==> config.mk <==
export PLATFORM = asap7
export DESIGN_NAME = m_div_iter
export DESIGN_NICKNAME = d
export VERILOG_FILES = /design/src/rtl/m_div_iter.sv
export SDC_FILE = /design/constraint.sdc
export NUM_CORES = 1
export LEC_CHECK = 0
export ABC_AREA = 1
export BUFFER_PORTS_ARGS = -buffer_cell BUFx4_ASAP7_75t_R
export CAP_MARGIN = 10
export CORE_MARGIN = 1.2
export CORE_UTILIZATION = 45
export CORNER = TC
export DETAILED_ROUTE_END_ITERATION = 16
export PLACE_DENSITY = 0.73
export SLEW_MARGIN = 15
export SYNTH_ARGS = -nofsm -noshare
export SYNTH_HDL_FRONTEND = slang
export SYNTH_SLANG_ARGS = --single-unit
==> constraint.sdc <==
# times in ps, capacitances in fF
create_clock -name clk -period 830 [get_ports clk]
set_input_delay 83 -clock clk [delete_from_list [all_inputs] [get_ports clk]]
set_output_delay 83 -clock clk [all_outputs]
set_load 3 [all_outputs]
==> src/rtl/m_div_iter.sv <==
// m_div_iter: iterative radix-2 restoring divider for DIV/DIVU/REM/REMU; optional early-out under M_DIV_EARLY_OUT_EN
module m_div_iter #(
  parameter int XLEN = 32
) (
  input  logic            clk,
  input  logic            reset,
  input  logic            start,
  input  logic [1:0]      op,
  input  logic [XLEN-1:0] dividend,
  input  logic [XLEN-1:0] divisor,
  output logic            busy,
  output logic            done,
  output logic [XLEN-1:0] result
);
  localparam int CW = $clog2(XLEN);
  typedef enum logic [1:0] {IDLE, CALC, FIX, DONE} state_t;
  state_t          state_q;
  logic [CW-1:0]   cnt_q;
  logic [1:0]      op_q;
  logic            qneg_q, rneg_q, dz_q, busy_q, done_q;
  logic [XLEN-1:0] rem_q, quo_q, dvs_q, result_q;
  logic [XLEN-1:0] rem_d, quo_d, q_fix, res_fix, a_abs, b_abs;
  logic [XLEN:0]   rem_sh, diff;
  logic            signed_op, a_neg, b_neg;
`ifdef M_DIV_EARLY_OUT_EN
  logic            special;
  logic [XLEN-1:0] sp_res;
`endif
  // One restoring step, sign/zero fix-up, and operand conditioning at accept time
  always_comb begin
    rem_sh    = {rem_q, quo_q[XLEN-1]};
    diff      = rem_sh - {1'b0, dvs_q};
    rem_d     = diff[XLEN] ? rem_sh[XLEN-1:0] : diff[XLEN-1:0];
    quo_d     = {quo_q[XLEN-2:0], ~diff[XLEN]};
    q_fix     = dz_q ? '1 : (qneg_q ? -quo_q : quo_q);
    res_fix   = op_q[1] ? (rneg_q ? -rem_q : rem_q) : q_fix;
    signed_op = ~op[0];
    a_neg     = signed_op & dividend[XLEN-1];
    b_neg     = signed_op & divisor[XLEN-1];
    a_abs     = a_neg ? -dividend : dividend;
    b_abs     = b_neg ? -divisor : divisor;
`ifdef M_DIV_EARLY_OUT_EN
    special   = (divisor == '0) |
                (signed_op & (dividend == {1'b1, {(XLEN-1){1'b0}}}) & (&divisor));
    sp_res    = (divisor == '0) ? (op[1] ? dividend : '1) : (op[1] ? '0 : dividend);
`endif
  end
  // Control FSM with registered busy/done and the datapath registers
  always_ff @(posedge clk or posedge reset) begin
    if (reset) begin
      state_q  <= IDLE;
      cnt_q    <= '0;
      op_q     <= '0;
      qneg_q   <= 1'b0;
      rneg_q   <= 1'b0;
      dz_q     <= 1'b0;
      rem_q    <= '0;
      quo_q    <= '0;
      dvs_q    <= '0;
      result_q <= '0;
      busy_q   <= 1'b0;
      done_q   <= 1'b0;
    end else begin
      case (state_q)
        IDLE: if (start) begin
          op_q   <= op;
          qneg_q <= a_neg ^ b_neg;
          rneg_q <= a_neg;
          dz_q   <= divisor == '0;
          quo_q  <= a_abs;
          dvs_q  <= b_abs;
          rem_q  <= '0;
          cnt_q  <= '0;
          busy_q <= 1'b1;
`ifdef M_DIV_EARLY_OUT_EN
          if (special) begin
            result_q <= sp_res;
            done_q   <= 1'b1;
            state_q  <= DONE;
          end else begin
            state_q  <= CALC;
          end
`else
          state_q <= CALC;
`endif
        end
        CALC: begin
          rem_q <= rem_d;
          quo_q <= quo_d;
          cnt_q <= cnt_q + 1'b1;
          if (cnt_q == CW'(XLEN-1)) state_q <= FIX;
        end
        FIX: begin
          result_q <= res_fix;
          done_q   <= 1'b1;
          state_q  <= DONE;
        end
        default: begin
          done_q  <= 1'b0;
          busy_q  <= 1'b0;
          state_q <= IDLE;
        end
      endcase
    end
  end
  assign busy   = busy_q;
  assign done   = done_q;
  assign result = result_q;
endmodule

Word-level counts from Yosys, hierarchy flattened
Index checks and enable logic that the tools add are counted.
- $add $sub $neg: 6
- $mul: 0
- div/mod/pow operators: 0
- order comparisons: 0
- equality and inequality tests: 5
- shift-type cells: 0
- mux-type cells: 19
- bitwise gates (word level): 6
- reduce and logical (&&, ||, !) cells: 9
- operator list (operator ; count):
    $mux W32 ; 9
    $neg A32 Y32 ; 4
    $pmux W32 S2 ; 2
    $sub A33 B32 Y33 ; 1
    $logic_not A32 Y1 ; 1
    $pmux W5 S2 ; 1
    $reduce_and A2 Y1 ; 4
    $pmux W2 S3 ; 1
    $add A5 B1 Y5 const B ; 1
    $eq A5 B5 Y1 const B ; 1
    $mux W5 ; 1
    $mux W2 ; 2
    $ne A2 B2 Y1 const B ; 2
    $pmux W1 S2 ; 2
    $reduce_or A2 Y1 ; 2
    $not A1 Y1 ; 3
    $and A1 B1 Y1 ; 2
    $eq A2 B1 Y1 const B ; 1
    $eq A2 B2 Y1 const B ; 1
    $logic_not A2 Y1 ; 1
    $reduce_bool A2 Y1 ; 1
    $mux W1 ; 1
    $xor A1 B1 Y1 ; 1
- register bits after elaboration: 142
- bits in latches: 0
- memory bits (writable): 0
- bits in read-only memories: 0
- input bits: 69
- output and inout port bits: 34
- logic and storage cells: 57
- memories: 0

Longest topological paths before layout
Gate-level depths: netlist of run 1.
- depth after elaboration: 5
- gate-level depth with buffers: 15
- depth with buffers taken out: 14

Worst setup path before layout of run 1
OpenSTA, ideal clock, no wires.
- path kind: register to register
- start point: reg rem_q[0]
- end point: reg rem_q[17]
- setup time: 23.8 ps
- arrival: 373.9 ps
- required time: 806.2 ps
- path slack: 432.2 ps
- cell stages (with the launch flop): 15
- buffers on the path: 1
- clock period less this slack: 397.8 ps
- cell sequence: DFFASRHQNx1 > INVx1 > FAx1 > INVx1 > NAND3x1 > AOI21x1 > NAND2x2 > AOI21x1 > OAI21x1 > NAND3x1 > NAND2x2 > INVx5 > BUFx12f > NOR2x2 > OAI21x1
- longest elaborated chain between the ends: 3
- RTL lines (item ; line ; source):
    start, declared ; 21 ; logic [XLEN-1:0] rem_q, quo_q, dvs_q, result_q;
    start signal, assigned ; 88 ; rem_q <= rem_d;
    $sub A33 B32 Y33 ; 32 ; diff = rem_sh - {1'b0, dvs_q};
    $mux W32 ; 33 ; rem_d = diff[XLEN] ? rem_sh[XLEN-1:0] : diff[XLEN-1:0];
    $pmux W32 S2 ; 64 ; case (state_q)
Every way passes these cells.
A chain may end at the register's enable or synchronous reset.

Final worst setup path of run 1
- start point: reg rem_q[0]
- end point: reg rem_q[10]
The elaborated chain is that of the path after synthesis.

==> impl_metrics.py, run 1 <==
metrics = {
    "status": {
        "status": "completed",
    },
    "logic_synthesis": {
        "ys_ff_latch": 141,
        "yosysSeqAreaShare_pct": 26.58,
        "synth_compound_gate_area_share_pct": 28.48,
        "synth_top_cell_area_share_pct": 26.58,
        "synth_simple_gate_area_share_pct": 26.66,
        "mappedNetlistArea_um2": 201.1,
        "synthAdderAreaFrac_pct": 0.1668,
        "synth.avg_cell_area_um2": 0.1210,
        "synth_comb_area_leader": "compound AO/OA/AOI/OAI gates",
        "yosys_warnings": 1,
        "netlist-cell-type-count": 45,
        "synth_xor_area_share_pct": 10.04,
        "async_reset_ff_share_pct": 100.0,
        "yosysTopAreaCell": "DFFASRHQNx1_ASAP7_75t_R",
        "netlist_instances": 1662,
        "dominantRegCellSynth": "DFFASRHQNx1_ASAP7_75t_R",
        "synth.area.top_cells": "DFFASRHQNx1_ASAP7_75t_R 27%, OAI21x1_ASAP7_75t_R 11%, NOR2x1_ASAP7_75t_R 7.7%, AO21x1_ASAP7_75t_R 6.8%, NAND2x1_ASAP7_75t_R 6.7%",
    },
    "layout": {
        "nNetsFinal": 1942,
        "diodes": 0,
        "layout-area-overhead-vs-synth_pct": 11.16,
        "share_of_final_layout_standard_cells_stronger_than_drive_strength_1_pct": 23.77,
    },
    "critical_path": {
        "critical_path_required_ps": 900,
        "setup.worst_path.start_class": "register",
        "crit_fanout": 29,
        "cpMaxStageDelayCell": "NAND2x2_ASAP7_75t_R",
        "arrival_ps": 586,
        "critical_path.n_buffers_inverters": 3,
        "end_kind": "register",
        "start_of_the_worst_register_to_register_path": "rem_q[0]",
        "critPathMaxStageDelay_ps": 76,
        "cp_top_family": "simple AND/OR/NAND/NOR gates",
        "crit_chain": "INVx1 -> FAx1 -> INVx1 -> NAND3x1 -> AOI21x1 -> NAND2x2 -> AOI21x1 -> OAI21x1 -> NAND3x1 -> NAND2x2 -> BUFx3 -> OAI21x1 -> OAI21x1",
        "crit_type": "reg -> reg",
        "path_common_cell": "OAI21x1_ASAP7_75t_R",
        "cp-startpoint": "rem_q[0]",
    },
    "cts": {
        "clock-root-buffer": "BUFx4_ASAP7_75t_R",
        "worst_setup_hold_path_clk_slew_ps": 17,
        "cts-buffers-inserted": 17,
        "h-tree-depth": 4,
        "cts_sinks": 141,
        "ctsResizeCount": 0,
        "hold_fix_buffers_at_cts": 0,
        "total_setup_buffers_inserted_after_cts": 0,
        "tritoncts": "built",
        "clock_insertion_delay_at_the_later_pin_of_the_skew_report_ps": 93,
        "cts.path.max_buffers": 2,
    },
    "global_route": {
        "wire_length_of_the_first_global_routing_pass_um": 7148,
        "largest_net_degree_at_the_start_of_global_routing": 109,
        "grt_util_all_layers_pct": 9.917,
        "grt.overflow.total": 0,
        "grt_pass1_vias": 13450,
    },
    "detailed_routing": {
        "first_drt_iteration_drcs": 303,
        "firstDrtPassIters": 4,
        "via_count": 14930,
        "drtAntennaViolNets": 0,
        "detail_route.drc_violations": 0,
        "routed_wire_length_per_instance_um": 2.248,
        "via_per_inst": 7.321,
        "totalWireLength_um": 4583,
    },
    "sta": {
        "timing.slew.headroom_pct": 10.26,
        "fin_worst_skew_ps": 12.25,
        "min_period_ps": 516.5,
        "min_period_over_period_pct": 62.23,
        "timing.final.setup_violations": 0,
        "fmax_ghz": 1.936,
        "hold_viol_final": 0,
        "timing.setup.tns_ps": 0,
        "tightestPinTransition_ps": 287.2,
        "grt_setup_unrepaired": "false",
        "holdWs_ps": 13.91,
        "final_max_slew_viol_count": 0,
    },
    "pwr": {
        "vdd_drop_max_mv": 4.085,
        "power.density_cell_area_nw_per_um2": 10600,
        "p_leak_uw": 0.1536,
    },
    "placed_design": {
        "buffer_ports.inserted": 102,
        "gp_congestion": 0.6105,
        "detailedPlacementHpwl_um": 3636,
    },
    "worst_hold_path": {
        "worst_hold_path_type": "in -> async",
    },
    "floorplan": {
        "start_util_pct": 45.93,
        "floorplan.rows": 77,
        "die-height_um": 23.54,
        "fp.dieW_um": 23.54,
        "core_region_area_um2": 437.8,
        "design.die.area_um2": 554.1,
        "pin_count": 103,
    },
    "run": {
        "maxCapViolations": 0,
    },
}
## cell usage after synthesis (2+ instances only)
master                   count
OAI22x1_ASAP7_75t_R          8
XOR2x2_ASAP7_75t_R          78
AO32x1_ASAP7_75t_R           3
OA211x2_ASAP7_75t_R          4
OA21x2_ASAP7_75t_R          49
XNOR2x2_ASAP7_75t_R         37
OR2x2_ASAP7_75t_R            4
XNOR2x1_ASAP7_75t_R         10
AO22x1_ASAP7_75t_R           6
BUFx3_ASAP7_75t_R            2
AND4x1_ASAP7_75t_R           6
DFFASRHQNx1_ASAP7_75t_R    141
AND2x4_ASAP7_75t_R           9
OR4x1_ASAP7_75t_R            5
AOI21x1_ASAP7_75t_R         95
NOR2x1_ASAP7_75t_R         177
AO221x1_ASAP7_75t_R          3
AND3x1_ASAP7_75t_R          44
NOR3x1_ASAP7_75t_R           8
OAI21x1_ASAP7_75t_R        183
INVx2_ASAP7_75t_R            6
BUFx6f_ASAP7_75t_R           7
INVx1_ASAP7_75t_R          235
BUFx4_ASAP7_75t_R            2
NAND2x1_ASAP7_75t_R        155
AO21x1_ASAP7_75t_R         157
BUFx2_ASAP7_75t_R           48
OR3x1_ASAP7_75t_R           17
AND2x2_ASAP7_75t_R          82
NAND2x2_ASAP7_75t_R         10
BUFx5_ASAP7_75t_R            2
AOI22x1_ASAP7_75t_R         18
NAND3x1_ASAP7_75t_R         24
NOR2x2_ASAP7_75t_R          16
## sequential cells by signal, indices dropped and copies added (netlist names), 2 cells and up
register and cells:
cnt_q 5, dvs_q 32, quo_q 32, rem_q 32, result 32, state_q 2
## per-stage QoR
stage / instances / utilization [%] / setup WS (ps) / area, um2 / total power [uW]
floorplan: 1802 / - / 365.7 / 207.2 / 1970
global placement: 2006 / 49.76 / 324.9 / 217.9 / 2146
detailed placement: 2006 / 49.76 / 316.9 / 217.9 / 2160
CTS: 2038 / 50.96 / 314.4 / 223.1 / 2366
global route: 2039 / 51.06 / 292.7 / 223.5 / 2458
finish: 2039 / 51.06 / 313.5 / 223.5 / 2370
## layer usage
| layer | track usage, % | up-vias | wire [um] |
|---|---|---|---|
| M1 | - | 5651 | - |
| M2 | 24.12 | 8376 | 1752 |
| M3 | 19.76 | 832 | 2254 |
| M4 | 2.559 | 66 | 481 |
| M5 | 1.889 | 2 | 92 |
| M6 | 0 | 0 | 0 |
| M7 | 0 | - | 0 |
## path summary, 6_finish.rpt
kind / end / slack (ps) / cells past startpoint
hold / removal: quo_q[27] / 14 / 2
setup / recovery: rem_q[10] / 314 / 13
hold reg to reg: result[0] / 58 / 1
min in group clk: op_q[1] / 20 / 2
setup reg to reg: rem_q[10] / 314 / 13
max in group asynchronous: dvs_q[27] / 621 / 4
## cell type report
cell class                 instances  area, um2
clock buffer                      25      4.651
fill                            2317      214.3
tap                              154      4.491
tie                              141      6.167
inverter                         243      10.88
sequential                       141      53.45
multi-input combinational       1215      131.4
timing repair buffer             113      11.90
clock inverter                     7     0.5978
## layout by cell type (no fill, tap or decap), drive strengths merged
cell,count
AOI211,1
AO221,3
AOI22,18
AO21,158
OA211,4
NAND3,24
AO22,6
OR3,17
FA,1
OAI22,8
XNOR2,47
OR2,5
OR5,1
XOR2,78
OA21,49
BUF,138
INV,250
AOI21,95
AND3,44
NAND2,165
AND5,1
NOR3,8
NOR2,193
DFFASRHQN,141
AO32,3
OR4,5
OAI21,183
TIEHI,141
AND2,91
AND4,6
MAJ,1
## report_power, final
group | total (uW) | switching, uW | internal, uW
clock network | 203 | 85.4 | 118
logic | 1690 | 961 | 731
registers | 475 | 134 | 341
## cells by family (layout without fill, tap and decap cells)
group / count (synthesis) / in the layout
AOI/OAI and AO/OA: 528 / 528
xor gates and xnor gates: 125 / 125
adders and majority gates: 2 / 2
buffers and inverters: 305 / 388
DFF: 141 / 141
other: 1 / 141
and+or+nand+nor: 560 / 560
No activity file was read; power rests on OpenSTA's default activity.
==> run 2, diff against run 1 <==
--- a/config.mk
+++ b/config.mk
@@ -12,7 +12,7 @@
 export CORE_UTILIZATION = 45
 export CORNER = TC
 export DETAILED_ROUTE_END_ITERATION = 16
-export PLACE_DENSITY = 0.73
+export PLACE_DENSITY = 0.76
 export SLEW_MARGIN = 15
 export SYNTH_ARGS = -nofsm -noshare
 export SYNTH_HDL_FRONTEND = slang
==> constraint.sdc (replaced) <==
# times in ps, capacitances in fF
create_clock -name clk -period 470 [get_ports clk]
set_input_delay 47 -clock clk [delete_from_list [all_inputs] [get_ports clk]]
set_output_delay 47 -clock clk [all_outputs]
set_load 3 [all_outputs]
==> run 2 against run 1 <==
Compared with the run above: fmax is 14% higher; sequential share of layout area fell by 0.21 points; critical path depth did not move; critical path type unchanged; design area grew 0.89%; largest power group unchanged; core utilization increased by 0.46 points; worst setup slack got worse by 290 ps; total power up 77%; clock-buffer cell count is 3 lower; flip-flop and latch count is the same; combinational power is 80% higher; cell count increased by 1.3%.
==> impl_metrics.py, run 2 (synthesis gave the netlist of run 1 again) <==
metrics = {
    "floorplan": {
        "floorplan.rows": 77,
        "start_util_pct": 45.93,
        "die-height_um": 23.54,
        "design.die.area_um2": 554.1,
        "core_region_area_um2": 437.8,
        "fp.dieW_um": 23.54,
        "pin_count": 103,
    },
    "cts": {
        "tritoncts": "built",
        "clock_insertion_delay_at_the_later_pin_of_the_skew_report_ps": 88,
        "cts-buffers-inserted": 17,
        "worst_setup_hold_path_clk_slew_ps": 16,
        "cts_sinks": 141,
        "clock-root-buffer": "BUFx4_ASAP7_75t_R",
        "h-tree-depth": 4,
        "cts.path.max_buffers": 2,
        "hold_fix_buffers_at_cts": 9,
        "total_setup_buffers_inserted_after_cts": 0,
        "ctsResizeCount": 0,
    },
    "detailed_routing": {
        "drtAntennaViolNets": 0,
        "totalWireLength_um": 4579,
        "via_count": 15090,
        "first_drt_iteration_drcs": 274,
        "firstDrtPassIters": 4,
        "via_per_inst": 7.305,
        "detail_route.drc_violations": 0,
        "routed_wire_length_per_instance_um": 2.217,
    },
    "global_route": {
        "m2_usage_pct": 24.39,
        "wire_length_of_the_first_global_routing_pass_um": 7235,
        "grt_use_m4_pct": 2.033,
        "grt_util_all_layers_pct": 9.998,
        "largest_net_degree_at_the_start_of_global_routing": 85,
        "grt.overflow.total": 0,
        "grt_pass1_vias": 13660,
        "grt.m3_usage_pct": 20.25,
        "grt_busiest_layer": "M2",
    },
    "pwr": {
        "power.density_cell_area_nw_per_um2": 18640,
        "p_leak_uw": 0.1559,
        "vdd_drop_max_mv": 7.282,
    },
    "placed_design": {
        "buffer_ports.inserted": 102,
        "detailedPlacementHpwl_um": 3658,
        "post-place-ws_ps": 25.51,
        "gp_congestion": 0.5981,
    },
    "layout": {
        "layout.area.seq_um2": 53.45,
        "post-route-util_pct": 51.51,
        "fillCellCount": 2320,
        "layout.cells.most_common_list": "232 x INVx1_ASAP7_75t_R, 183 x OAI21x1_ASAP7_75t_R, 177 x NOR2x1_ASAP7_75t_R",
        "nNetsFinal": 1968,
        "layout-area-overhead-vs-synth_pct": 12.15,
        "share_of_final_layout_standard_cells_stronger_than_drive_strength_1_pct": 24.80,
        "multi_input_area_um2": 131.4,
        "layout_commonest_cell": "INVx1_ASAP7_75t_R",
        "diodes": 0,
    },
    "sta": {
        "min_period_ps": 451.3,
        "fin_worst_skew_ps": 6.508,
        "fmax_ghz": 2.216,
        "timing.setup.tns_ps": 0,
        "grt_setup_unrepaired": "false",
        "tightestPinTransition_ps": 238.1,
        "timing.final.ws_setup_ps": 18.68,
        "min_period_over_period_pct": 96.03,
        "timing.slew.headroom_pct": 25.59,
        "final_max_slew_viol_count": 0,
        "hold_viol_final": 0,
        "timing.final.setup_violations": 0,
        "holdWs_ps": 3.955,
    },
    "critical_path": {
        "crit_fanout": 17,
        "end_kind": "register",
        "setup.worst_path.start_class": "register",
        "critical_path_required_ps": 534,
        "crit_type": "reg -> reg",
        "arrival_ps": 515,
    },
    "status": {
        "status": "completed",
    },
    "worst_hold_path": {
        "worst_hold_path_type": "in -> async",
    },
    "run": {
        "maxCapViolations": 0,
    },
}
[run 2: cell count changes in the layout (fill, tap and decap cells not counted)]
| cell | delta |
|---|---|
| BUFx3_ASAP7_75t_R | +16 |
| BUFx24_ASAP7_75t_R | -1 |
| BUFx10_ASAP7_75t_R | -1 |
| INVx6_ASAP7_75t_R | +1 |
| CKINVDCx6p67_ASAP7_75t_R | +1 |
| INVx4_ASAP7_75t_R | +1 |
| INVx5_ASAP7_75t_R | +1 |
| INVx3_ASAP7_75t_R | -1 |
| BUFx2_ASAP7_75t_R | +9 |
[run 2: area by class of cell]
| class | instances | share of cell area [%] |
|---|---|---|
| Multi-Input combinational cell | 1215 | 58.27 |
| Sequential cell | 141 | 23.70 |
| Timing Repair Buffer | 139 | 6.115 |
| Inverter | 243 | 4.823 |
| Tie cell | 141 | 2.735 |
| Tap cell | 154 | 1.991 |
| Clock buffer | 22 | 1.849 |
| Clock inverter | 10 | 0.5236 |
[run 2: worst paths after layout]
path	startpoint	end	slack [ps]	cells past startpoint
worst max-delay path	rem_q[0]	rem_q[21]	19	13
worst min-delay path	reset	quo_q[27]	4	3
worst max register to register	rem_q[0]	rem_q[21]	19	13
worst min register to register	result[6]	result[6]	58	1
max in group asynchronous	reset	dz_q	294	4
min in group clk	divisor[29]	dvs_q[29]	5	4
[run 2: worst max-delay path, cell delays in order, from the launching register on]
cell,delay (ps)
DFFASRHQNx1_ASAP7_75t_R,71
INVx1_ASAP7_75t_R,39
FAx1_ASAP7_75t_R,32
INVx1_ASAP7_75t_R,21
NAND3x1_ASAP7_75t_R,28
AOI21x1_ASAP7_75t_R,25
NAND2x2_ASAP7_75t_R,19
AOI21x1_ASAP7_75t_R,15
OAI21x1_ASAP7_75t_R,20
NAND3x1_ASAP7_75t_R,28
NAND2x2_ASAP7_75t_R,35
BUFx3_ASAP7_75t_R,46
OAI21x1_ASAP7_75t_R,20
OAI21x1_ASAP7_75t_R,20
[run 2: through the flow]
| step | area (um2) | total power [uW] | std cells |
|---|---|---|---|
| 2_1_floorplan | 207.2 | 3479 | 1802 |
| 3_3_place_gp | 219.5 | 3806 | 2023 |
| 3_5_place_dp | 219.5 | 3836 | 2023 |
| 4_1_cts | 225.5 | 4193 | 2064 |
| 5_1_grt | 225.5 | 4362 | 2065 |
| 6_report | 225.5 | 4205 | 2065 |
[run 2: power breakdown]
| group | switching (uW) | internal, uW |
|---|---|---|
| Clock | 158 | 193 |
| Combinational | 1730 | 1310 |
| Sequential | 214 | 602 |
| Total | 2100 | 2100 |
[run 2: per-layer routing]
| metal | part of all wire, % | routed length (um) |
|---|---|---|
| M7 | 0 | 0 |
| M6 | 0 | 0 |
| M5 | 2.2 | 100 |
| M4 | 10 | 475 |
| M3 | 50 | 2270 |
| M2 | 38 | 1732 |
==> run 3, diff against run 2 <==
--- a/config.mk
+++ b/config.mk
@@ -5,7 +5,6 @@
 export SDC_FILE = /design/constraint.sdc
 export NUM_CORES = 1
 export LEC_CHECK = 0
-export ABC_AREA = 1
 export BUFFER_PORTS_ARGS = -buffer_cell BUFx4_ASAP7_75t_R
 export CAP_MARGIN = 10
 export CORE_MARGIN = 1.2
@@ -13,6 +12,7 @@
 export CORNER = TC
 export DETAILED_ROUTE_END_ITERATION = 16
 export PLACE_DENSITY = 0.76
+export SETUP_SLACK_MARGIN = 5.0
 export SLEW_MARGIN = 15
 export SYNTH_ARGS = -nofsm -noshare
 export SYNTH_HDL_FRONTEND = slang
==> run 3 against run 2 <==
Compared with the run above: non-clock buffer count up 72; fmax down 1.7%; via count down 7.8%; die area down 11%; synthesized cell count down 20%; largest cell class unchanged; largest power group unchanged.
==> impl_metrics.py, run 3 <==
metrics = {
    "status": {
        "status": "completed",
    },
    "sta": {
        "final_max_slew_viol_count": 0,
        "timing.final.setup_violations": 0,
        "holdWs_ps": 4.549,
        "timing.final.ws_setup_ps": 10.65,
        "grt_setup_unrepaired": "true",
        "fmax_ghz": 2.177,
        "min_period_ps": 459.4,
        "hold_viol_final": 0,
        "tightestPinTransition_ps": 291.1,
        "timing.slew.headroom_pct": 9.019,
        "min_period_over_period_pct": 97.73,
        "fin_worst_skew_ps": 6.250,
    },
    "critical_path": {
        "arrival_ps": 538,
        "setup.worst_path.start_class": "register",
        "end_kind": "register",
        "r2r_end": "rem_q[3]",
        "ff2ff_setup_slack_ps": 11,
        "start_of_the_worst_register_to_register_path": "quo_q[31]",
        "cp-startpoint": "quo_q[31]",
        "r2r.worst_path.cells": 12,
        "critical_path_required_ps": 549,
        "crit_fanout": 6,
        "crit_end": "rem_q[3]",
        "crit_type": "reg -> reg",
    },
    "logic_synthesis": {
        "synth.area.top_cells": "DFFASRHQNx1_ASAP7_75t_R 30%, XNOR2x2_ASAP7_75t_R 11%, AO21x1_ASAP7_75t_R 8.2%, OA21x2_ASAP7_75t_R 5.4%, AND2x2_ASAP7_75t_R 4.2%",
        "dominantRegCellSynth": "DFFASRHQNx1_ASAP7_75t_R",
        "netlist-cell-type-count": 37,
        "synth.top_cells.by_count": "165 x AO21x1_ASAP7_75t_R, 141 x DFFASRHQNx1_ASAP7_75t_R, 119 x XNOR2x2_ASAP7_75t_R",
        "synth.avg_cell_area_um2": 0.1331,
        "yosysSeqAreaShare_pct": 30.34,
        "mappedNetlistArea_um2": 176.2,
        "ys_ff_latch": 141,
        "yosysMostFrequentCell": "AO21x1_ASAP7_75t_R",
        "yosysTopAreaCell": "DFFASRHQNx1_ASAP7_75t_R",
        "async_reset_ff_share_pct": 100.0,
        "yosys_warnings": 1,
        "netlist_instances": 1324,
        "synth_top_cell_area_share_pct": 30.34,
    },
    "cts": {
        "h-tree-depth": 4,
        "worst_setup_hold_path_clk_slew_ps": 16,
        "cts.path.max_buffers": 2,
        "cts-buffers-inserted": 17,
        "clock_insertion_delay_at_the_later_pin_of_the_skew_report_ps": 88,
        "clock-root-buffer": "BUFx4_ASAP7_75t_R",
        "cts_sinks": 141,
        "tritoncts": "built",
    },
    "detailed_routing": {
        "via_count": 13910,
        "wl_m2_um": 1382,
        "totalWireLength_um": 4096,
        "drtAntennaViolNets": 0,
        "wire_length_on_m3_um": 2162,
        "via_per_inst": 7.862,
        "detail_route.drc_violations": 0,
        "first_drt_iteration_drcs": 321,
        "wl_m4_um": 427,
        "routed_wire_length_per_instance_um": 2.315,
        "firstDrtPassIters": 4,
    },
    "layout": {
        "layout-area-overhead-vs-synth_pct": 17.11,
        "layout_commonest_cell": "AO21x1_ASAP7_75t_R",
        "nNetsFinal": 1682,
        "share_of_final_layout_standard_cells_stronger_than_drive_strength_1_pct": 42.46,
        "layout.cells.most_common_list": "164 x AO21x1_ASAP7_75t_R, 141 x DFFASRHQNx1_ASAP7_75t_R, 141 x TIEHIx1_ASAP7_75t_R",
        "diodes": 0,
    },
    "floorplan": {
        "die-height_um": 22.19,
        "core_region_area_um2": 383.2,
        "fp.dieW_um": 22.19,
        "pin_count": 103,
        "floorplan.rows": 72,
        "design.die.area_um2": 492.2,
        "start_util_pct": 45.98,
    },
    "run": {
        "maxCapViolations": 0,
    },
    "global_route": {
        "grt.overflow.total": 0,
        "grt_util_all_layers_pct": 9.999,
        "wire_length_of_the_first_global_routing_pass_um": 6331,
        "largest_net_degree_at_the_start_of_global_routing": 77,
        "grt_pass1_vias": 12390,
    },
    "pwr": {
        "vdd_drop_max_mv": 4.942,
        "power.density_cell_area_nw_per_um2": 16750,
        "p_leak_uw": 0.1550,
    },
    "worst_hold_path": {
        "worst_hold_path_type": "in -> reg",
    },
    "placed_design": {
        "detailedPlacementHpwl_um": 3170,
        "buffer_ports.inserted": 102,
        "gp_congestion": 0.5941,
        "post-place-ws_ps": -14.11,
    },
}
## run 3: cell types whose count changed after synthesis, sizes merged, moves of 36 or more
cell,before,now
OAI21,183,43
NAND2,165,57
AO32,3,40
OA21,49,94
NOR2,193,16
XNOR2,47,120
INV,243,101
OA211,4,44
AOI21,95,19
OR3,17,54
XOR2,78,42
## run 3: through the flow
| step | instances | total power, uW | TNS [ps] | instance area (um2) | utilization (%) |
|---|---|---|---|---|---|
| global route | 1769 | 3568 | 0 | 206.3 | 53.84 |
| finish | 1769 | 3455 | 0 | 206.3 | 53.84 |
| CTS | 1763 | 3434 | 0 | 205.8 | 53.71 |
| global placement | 1721 | 3047 | -38.36 | 199.6 | 52.08 |
| detailed placement | 1721 | 3072 | -58.46 | 199.6 | 52.08 |
| floorplan | 1464 | 2691 | 0 | 182.4 | - |
## run 3: cells by family (layout without fill, tap and decap cells)
| kind of cell | Yosys count | after routing | synth area share (%) |
|---|---|---|---|
| other | 1 | 141 | 0.02483 |
| buffers and inverters | 184 | 344 | 5.951 |
| AO/OA/AOI/OAI | 460 | 461 | 28.47 |
| XOR/XNOR | 162 | 162 | 14.76 |
| AND/OR/NAND/NOR | 360 | 360 | 19.23 |
| adder cells (fa/ha/maj) | 16 | 16 | 1.233 |
| flip-flops | 141 | 141 | 30.34 |
## run 3: cell type report
cell class | instances | area [um2]
Fill cell | 1957 | 176.9
Multi-Input combinational cell | 999 | 112.6
Sequential cell | 141 | 53.45
Timing Repair Buffer | 211 | 20.19
Tie cell | 141 | 6.167
Inverter | 101 | 4.491
Clock buffer | 22 | 4.257
Tap cell | 144 | 4.199
Clock inverter | 10 | 0.9331
## run 3: routing by layer
| layer | track usage (%) | up-vias | share of wire (%) |
|---|---|---|---|
| M7 | 0 | - | 0 |
| M3 | 21.82 | 865 | 53 |
| M5 | 2.232 | 2 | 3.0 |
| M4 | 2.636 | 119 | 10 |
| M2 | 21.66 | 7793 | 34 |
| M1 | - | 5128 | - |
| M6 | 0 | 0 | 0 |
## run 3: power breakdown
| group | switching (uW) | internal (uW) |
|---|---|---|
| registers | 207 | 593 |
| clock network | 158 | 197 |
| logic | 1070 | 1230 |
## run 3: worst min-delay path by stage
stage,slack (ps),cells past startpoint,startpoint,end
after detailed placement,59,1,result[19],result[19]
after global routing,0.9,3,dividend[31],quo_q[31]
after floorplan,55,2,divisor[27],dvs_q[27]
after CTS,1,3,dividend[31],quo_q[31]
after global placement,59,1,result[24],result[24]
final,5,3,dividend[31],quo_q[31]
## run 3: repair_timing
| action | in CTS | in global routing |
|---|---|---|
| hold endpoints to repair | 8 | 2 |
| setup buffers | 0 | 4 |
| resized for setup | 1 | 0 |
| gates cloned | 1 | 0 |
| hold buffers | 9 | 2 |
| pin swaps | 5 | 10 |
| setup endpoints to repair | 18 | 24 |
## run 3: worst max-delay path, stage by stage, from the launching register on
cell and delay (ps):
DFFASRHQNx1_ASAP7_75t_R 76, NAND2x1_ASAP7_75t_R 27, FAx1_ASAP7_75t_R 32, INVx1_ASAP7_75t_R 17, OA211x2_ASAP7_75t_R 31, OA31x2_ASAP7_75t_R 28, AO21x1_ASAP7_75t_R 25, AO21x2_ASAP7_75t_R 31
AND5x2_ASAP7_75t_R 43, AO211x2_ASAP7_75t_R 38, AND3x1_ASAP7_75t_R 32, XNOR2x2_ASAP7_75t_R 35, AO32x1_ASAP7_75t_R 30
